## src/rtl/idma_stream_fifo_arb.sv

```systemverilog
// idma_stream_fifo_arb
// Round-robin arbiter that feeds several bursty requesters into one
// downstream stream FIFO push port, keeping ownership for a whole burst
// (until the beat flagged last) and tracking the FIFO fill level so that
// no new burst is started once the almost-full watermark is reached.
//
// Ports
//   clk_i          clock, all state on the rising edge
//   rst_i          synchronous active-high reset
//   flush_i        synchronous clear, issued together with the FIFO flush
//   inp_data_i     requester payloads, requester k at slice k
//   inp_valid_i    requester valid
//   inp_last_i     requester last beat of burst
//   inp_ready_o    requester ready (push_ready_i of the granted requester)
//   push_data_o    payload to the FIFO push side (0 when nothing granted)
//   push_valid_o   push valid
//   push_ready_i   FIFO push ready
//   pop_i          FIFO output handshake
//   grant_o        one-hot current grant, zero if none
//   locked_o       burst in progress
//   occupancy_o    tracked FIFO fill level
//   almost_full_o  occupancy_o >= AfThresh
module idma_stream_fifo_arb #(
  parameter int unsigned NumInp    = 4,
  parameter int unsigned Depth     = 8,
  parameter int unsigned DataWidth = 32,
  parameter int unsigned AfThresh  = Depth - 2,
  localparam int unsigned CntWidth = $clog2(Depth + 1)
) (
  input  logic                          clk_i,
  input  logic                          rst_i,
  input  logic                          flush_i,
  input  logic [NumInp*DataWidth-1:0]   inp_data_i,
  input  logic [NumInp-1:0]             inp_valid_i,
  input  logic [NumInp-1:0]             inp_last_i,
  output logic [NumInp-1:0]             inp_ready_o,
  output logic [DataWidth-1:0]          push_data_o,
  output logic                          push_valid_o,
  input  logic                          push_ready_i,
  input  logic                          pop_i,
  output logic [NumInp-1:0]             grant_o,
  output logic                          locked_o,
  output logic [CntWidth-1:0]           occupancy_o,
  output logic                          almost_full_o
);

  localparam int unsigned PtrWidth = $clog2(NumInp);

  typedef enum logic {
    IDLE   = 1'b0,
    LOCKED = 1'b1
  } state_e;

  state_e              state_q, state_d;
  logic [PtrWidth-1:0] rr_q, rr_d;
  logic [PtrWidth-1:0] owner_q, owner_d;
  logic [CntWidth-1:0] occ_q, occ_d;

  logic [DataWidth-1:0] inp_data [NumInp];
  logic                 arb_found;
  logic [PtrWidth-1:0]  arb_idx;
  logic                 gnt_any;
  logic [PtrWidth-1:0]  gnt_idx;
  logic                 xfer;
  logic                 clear;

  for (genvar k = 0; k < NumInp; k++) begin : g_unpack
    assign inp_data[k] = inp_data_i[k*DataWidth +: DataWidth];
  end

  assign clear         = rst_i | flush_i;
  assign almost_full_o = (occ_q >= CntWidth'(AfThresh));
  assign occupancy_o   = occ_q;
  assign locked_o      = (state_q == LOCKED);

  // First valid requester at or after the round-robin pointer.
  always_comb begin
    int unsigned cand;
    arb_found = 1'b0;
    arb_idx   = '0;
    cand      = 0;
    for (int unsigned i = 0; i < NumInp; i++) begin
      cand = (32'(rr_q) + i) % NumInp;
      if (!arb_found && inp_valid_i[PtrWidth'(cand)]) begin
        arb_found = 1'b1;
        arb_idx   = PtrWidth'(cand);
      end
    end
  end

  // Grant is suppressed during reset/flush so that no beat can complete
  // in a clearing cycle.
  always_comb begin
    gnt_any = 1'b0;
    gnt_idx = '0;
    if (!clear) begin
      if (state_q == LOCKED) begin
        gnt_any = 1'b1;
        gnt_idx = owner_q;
      end else if (!almost_full_o) begin
        gnt_any = arb_found;
        gnt_idx = arb_idx;
      end
    end
  end

  always_comb begin
    grant_o      = gnt_any ? (NumInp'(1) << gnt_idx) : '0;
    push_valid_o = gnt_any & inp_valid_i[gnt_idx];
    push_data_o  = gnt_any ? inp_data[gnt_idx] : '0;
    inp_ready_o  = push_ready_i ? grant_o : '0;
    xfer         = push_valid_o & push_ready_i;
  end

  always_comb begin
    state_d = state_q;
    owner_d = owner_q;
    rr_d    = rr_q;
    occ_d   = occ_q;
    if (xfer) begin
      if (inp_last_i[gnt_idx]) begin
        state_d = IDLE;
        rr_d    = (gnt_idx == PtrWidth'(NumInp - 1)) ? '0 : gnt_idx + 1'b1;
      end else begin
        state_d = LOCKED;
        owner_d = gnt_idx;
      end
    end
    if (xfer && !pop_i && occ_q != CntWidth'(Depth)) begin
      occ_d = occ_q + 1'b1;
    end else if (pop_i && !xfer && occ_q != '0) begin
      occ_d = occ_q - 1'b1;
    end
  end

  always_ff @(posedge clk_i) begin
    if (clear) begin
      state_q <= IDLE;
      rr_q    <= '0;
      owner_q <= '0;
      occ_q   <= '0;
    end else begin
      state_q <= state_d;
      rr_q    <= rr_d;
      owner_q <= owner_d;
      occ_q   <= occ_d;
    end
  end

`ifndef SYNTHESIS
  always_ff @(posedge clk_i) begin
    if (!clear) begin
      assert (!(xfer && !pop_i && occ_q == CntWidth'(Depth)))
        else $error("transfer into full FIFO");
      assert (!(pop_i && !xfer && occ_q == '0))
        else $error("pop from empty FIFO");
    end
  end
`endif

endmodule

```

## config.mk

```make
export PLATFORM = ihp-sg13g2
export DESIGN_NAME = idma_stream_fifo_arb
export DESIGN_NICKNAME = d
export VERILOG_FILES = /design/src/rtl/idma_stream_fifo_arb.sv
export SDC_FILE = /design/constraint.sdc
export NUM_CORES = 1
export LEC_CHECK = 0
export ABC_CLOCK_PERIOD_IN_PS = 2800
export BUFFER_PORTS_ARGS = -buffer_cell sg13g2_buf_2
export CAP_MARGIN = 20
export CORE_ASPECT_RATIO = 2
export CORE_UTILIZATION = 43
export DETAILED_ROUTE_END_ITERATION = 10
export PLACE_DENSITY = 0.93
export SLEW_MARGIN = 5
export SYNTH_ARGS = -nofsm -noshare
export SYNTH_HDL_FRONTEND = slang
export SYNTH_SLANG_ARGS = --single-unit
```

## constraint.sdc

```tcl
create_clock -name clk_i -period 2.8 [get_ports clk_i]
set_clock_uncertainty 0.1 [all_clocks]
set_input_delay 0.56 -clock clk_i [delete_from_list [all_inputs] [get_ports clk_i]]
set_output_delay 0.56 -clock clk_i [all_outputs]
set_load 0.005 [all_outputs]
```

# --- Word level (Yosys, flattened, before mapping) ---
# Index checks and enable logic that the tools add are counted.
totals:
  regBits: 9
  out_inout_bits: 47
  word_cells: 77
classes:
  n_addsub: 6
  order_cmp: 7
  eq_ne: 2
  shift: 1
  n_mux: 36
  bitwise: 5
  reduce_logical: 16
op_table:
  columns: ["operator", "count"]
  rows:
  - ["two-way mux 32 bit", 3]
  - ["binary-select mux 32 bit (select 2 bit)", 1]
  - ["two-way mux 2 bit", 8]
  - ["two-way mux 4 bit", 4]
  - ["< comparator 2 x 3 -> 1 bit, second input constant", 5]
  - ["two-way mux 1 bit", 14]
  - ["binary-select mux 1 bit (select 2 bit)", 6]
  - ["logical AND 1 bit", 7]
  - ["zero test 1 bit", 5]
  - ["adder 2 x 1 -> 2 bit, second input constant", 2]
  - ["adder 2 bit, second input constant", 2]
  - ["adder 4 x 1 -> 4 bit, second input constant", 1]
  - [">= comparator 4 x 3 -> 1 bit, second input constant", 1]
  - ["!= test 4 bit, second input constant", 1]
  - ["AND reduction 2 bit", 2]
  - ["nonzero test 4 bit", 1]
  - ["left shift 1 x 2 -> 4 bit, first input constant", 1]
  - ["subtractor 4 x 1 -> 4 bit, second input constant", 1]
  - [">= comparator 3 bit, second input constant", 1]
  - ["NOT 2 -> 3 bit", 1]
  - ["bitwise AND 1 bit", 2]
  - ["equality test 2 bit, second input constant", 1]
  - ["nonzero test 2 bit", 1]
  - ["NOT 1 bit", 1]
  - ["bitwise OR 1 bit", 1]

# --- Depth between registers and ports, before layout ---
logic_depth:
  depth_word: 24
  mapped_depth: 13
  mapped_depth_nobuf: 9

# --- Worst setup path before layout ---
# OpenSTA, ideal clock, no wires.
synth_path:
  path_type: "input to output"
  from: "in inp_valid_i[2]"
  to: "out push_data_o[0]"
  arrival_time_ps: 1726
  t_required_ps: 2140
  slack_ps: 414
  path_stages: 11
  n_path_buf: 2
  path_cell_list: "nor2b_1 > a221oi_1 > nor4_2 > or2_1 > buf_2 > buf_2 > mux2_1 > a22oi_1 > inv_1 > a22oi_1 > nor2_1"
synth_via:
  elab_chain_len: 20
  elab_cells_between_ends: 33
  classes_between: "mux (26); bitwise (1); reduce/logical (6)"
synth_lines:
  columns: ["item", "line_no", "text"]
  rows:
  - ["start, declared", "34", "input logic [NumInp-1:0] inp_valid_i,"]
  - ["binary-select mux 1 bit (select 2 bit)", "84", "if (!arb_found && inp_valid_i[PtrWidth'(cand)]) begin"]
  - ["two-way mux 1 bit (not written as such)", "84", null]
  - ["two-way mux 1 bit", "84", null]
  - ["zero test 1 bit", "84", null]
  - ["logical AND 1 bit", "84", null]
  - ["two-way mux 1 bit", "84", null]
  - ["zero test 1 bit", "84", null]
  - ["logical AND 1 bit", "84", null]
  - ["(+3 left out)", null, null]
  - ["two-way mux 2 bit", "84", null]
  - ["two-way mux 2 bit", "100", "end else if (!almost_full_o) begin"]
  - ["two-way mux 2 bit", "97", "if (state_q == LOCKED) begin"]
  - ["two-way mux 2 bit", "96", "if (!clear) begin"]
  - ["NOT 2 -> 3 bit (not written as such)", "110", "push_data_o = gnt_any ? inp_data[gnt_idx] : '0;"]
  - ["binary-select mux 32 bit (select 2 bit)", "110", null]
  - ["two-way mux 32 bit (not written as such) (2 in series)", "110", null]
  - ["two-way mux 32 bit *", "110", null]
  - ["end, declared", "37", "output logic [DataWidth-1:0] push_data_o,"]
# Every way passes the cells marked *; elsewhere a longest branch is shown, timed or not. The select of a mux whose other input is x is not followed.

# --- Final worst setup path ---
layout_path:
  from: "in inp_valid_i[2]"
  to: "out push_data_o[4]"
# Same word-level chain as after synthesis.

==> load_flow_metrics.sql <==
INSERT INTO impl_metrics (metric_group, metric, value, unit) VALUES
('status', 'run_status', 'finished, final reports clean', ''),
('clocking', 'total_clock_buffers_created_by_cts', '3', ''),
('global_routing', 'grt_max_degree', '9', ''),
('final_layout', 'area.growth.synth_to_final', '52.8', '%'),
('yosys', 'combinational_family_with_the_most_area_after_synthesis', 'compound AO/OA/AOI/OAI gates', ''),
('yosys', 'muxShareOfSynthArea', '19.4', '%'),
('global_routing', 'first_pass_grt_wire_length', '20900', 'um'),
('clocking', 'tritoncts_clock_tree', 'built', ''),
('sta', 'unrepaired_setup_endpoints_after_global_routing', 'no', ''),
('yosys', 'synth-seq-area-share', '12.4', '%'),
('clocking', 'htreeDepth', '1', ''),
('sta', 'hold-worst-slack', '0.309', 'ns'),
('clocking', 'cts.sinks', '9', ''),
('yosys', 'yosys.area.top_type_share', '20.7', '%'),
('final_layout', 'final_nets', '673', ''),
('setup_path', 'worst-setup-path-type', 'primary input to output pin', ''),
('power_and_ir_drop', 'switching_power', '0.153', 'mW'),
('clocking', 'cts_max_path_buffers', '2', ''),
('setup_path', 'crit_path_max_fanout', '8', ''),
('sta', 'post-route-min-period', '2.73', 'ns'),
('clocking', 'cts.root.buffer_cell', 'buf_4', ''),
('yosys', 'ys_ff_latch', '9', ''),
('final_layout', 'antenna-diode-count', '0', ''),
('min_path', 'hp-class', 'register to register', ''),
('floorplan', 'nWellTaps', '0', ''),
('sta', 'timing.max_slew.rel_slack', '86.8', '%'),
('floorplan', 'floorplan.initialDensity', '44.7', '%'),
('sta', 'drv_slew', '0', ''),
('floorplan', 'height_of_the_chip', '164', 'um'),
('place', 'placement.cell_area', '0.00536', 'mm2'),
('drt', 'finalWirelength', '14600', 'um'),
('power_and_ir_drop', 'cell_internal_pwr', '0.353', 'mW'),
('global_routing', 'globalRouteOverflowTotal', '0', ''),
('power_and_ir_drop', 'seqPwrFrac', '34.5', '%'),
('sta', 'fmaxAchievable', '366', 'MHz'),
('global_routing', 'first_global_vias', '3010', ''),
('sta', 'final_min_period_over_clock_period', '97.5', '%'),
('floorplan', 'core-area', '0.00796', 'mm2'),
('power_and_ir_drop', 'total_power', '0.506', 'mW'),
('floorplan', 'std_cell_rows', '33', ''),
('yosys', 'post_synth_main_area_contributors', 'a22oi_1, mux2_1, dfrbpq_1, nor2_1, inv_1', ''),
('yosys', 'synthMostInstantiatedCell', 'a22oi_1', ''),
('power_and_ir_drop', 'pwr-share-comb', '51.6', '%'),
('sta', 'finalHoldViolCount', '0', ''),
('sta', 'final_critical_path_setup_slack', '0.0700', 'ns'),
('final_layout', 'layout-drive-gt1-share', '38.8', '%'),
('yosys', 'synth.lib_cells_used.distinct', '31', ''),
('power_and_ir_drop', 'p_clk_share', '13.8', '%'),
('floorplan', 'top_level_port_count', '188', ''),
('drt', 'routed_via_density', '6.03', ''),
('place', 'placed_cells_incl_taps', '526', ''),
('yosys', 'netlist_top_cells_count', 'a22oi_1, nor2_1, inv_1', ''),
('yosys', 'yosys_warnings', '1', ''),
('final_layout', 'fin_area', '0.00544', 'mm2'),
('sta', 'setup_tns', '0', 'ns'),
('setup_path', 'crit_path_start_kind', 'primary input', ''),
('place', 'io_buffer_count', '187', ''),
('drt', 'detail_route.drc_violations', '0', ''),
('yosys', 'postSynth.topFlopCell', 'dfrbpq_1', ''),
('power_and_ir_drop', 'p_sw_share', '30.2', '%'),
('sta', 'number_of_max_fanout_violations_in_the_final_report', '0', ''),
('drt', 'final_antenna_net_count', '0', ''),
('setup_path', 'crit_arrival', '2.07', 'ns'),
('setup_path', 'required', '2.14', 'ns'),
('final_layout', 'post_layout_nonfiller_instances', '531', ''),
('clocking', 'clock_latency', '0.17', 'ns'),
('yosys', 'post_synthesis_instance_total', '316', ''),
('power_and_ir_drop', 'power-per-cell-area', '93.0', 'mW/mm2'),
('global_routing', 'grt_usage', '12.0', '%'),
('place', 'hpwlAfterDp', '13000', 'um'),
('drt', 'drtIter0Drc', '291', '');
## kinds of logic after synthesis
group                  after synthesis
AO/OA/AOI/OAI                       97
XOR/XNOR                             1
buffers and inverters               71
flip-flops                           9
multiplexers                        38
other                                1
AND/OR/NAND/NOR                     99
## cell usage in the layout (no fill, tap or decap), drive strengths merged, types with 6 or more instances in the layout
master	n
a21oi	13
nor2	48
and2	15
buf	233
nand2	7
dfrbpq	9
a22oi	68
nor2b	6
mux2	38
tiehi	9
o21ai	8
inv	45
## critical path, stage by stage
cell and delay [ns]:
buf_2 0.08, nor2b_2 0.13, a221oi_1 0.12, nor4_2 0.20, or2_1 0.13, buf_4 0.12, buf_1 0.13, mux2_1 0.20
a22oi_1 0.11, inv_1 0.06, a22oi_1 0.09, nor2_1 0.05, buf_2 0.09
## layer usage
layer / share of wire (%) / routed length, um / vias to the layer above / global-route usage (%)
Metal1: - / - / 1544 / -
Metal2: 54 / 7830 / 1438 / 33.7
Metal3: 36 / 5210 / 219 / 14.9
Metal4: 11 / 1540 / 2 / 1.69
Metal5: 0.0069 / 1 / - / 0
## power groups by stage
stage	Clock [mW]	Combinational, mW	Sequential, mW
5_1_grt	0.0789	0.283	0.175
6_report	0.0700	0.261	0.175
4_1_cts	0.0712	0.254	0.175
3_5_place_dp	0	0.253	0.177
2_1_floorplan	0	0.133	0.177
3_3_place_gp	0	0.242	0.177
## area by class of cell
class	count	area, um2
timing repair buffer	230	2040
sequential	9	441
fill	392	2520
inverter	44	240
multi-input combinational	235	2610
tie	9	65.3
clock inverter	1	5.44
clock buffer	3	43.5
## worst paths after layout
path / endpoint / slack, ns / start / cells after the start
hold reg to reg: owner_q[1] / 0.31 / owner_q[1] / 2
setup / recovery: push_data_o[4] / 0.07 / inp_valid_i[2] / 13
setup reg to reg: owner_q[0] / 0.61 / occupancy_o[3] / 10
hold / removal: owner_q[1] / 0.31 / owner_q[1] / 2
## what timing repair did
action | 4_1_cts | 5_1_grt
setup buffers | 0 | 1
endpoints found under the setup margin | 3 | 32
gates cloned | 0 | 0
pin swaps | 0 | 2
gates resized for setup | 1 | 9
## state kept, by name, indices dropped and copies added (netlist names)
| name | flops |
|---|---|
| locked_o | 1 |
| occupancy_o | 4 |
| owner_q | 2 |
| rr_q | 2 |
Power figures use the tool's default switching activity.
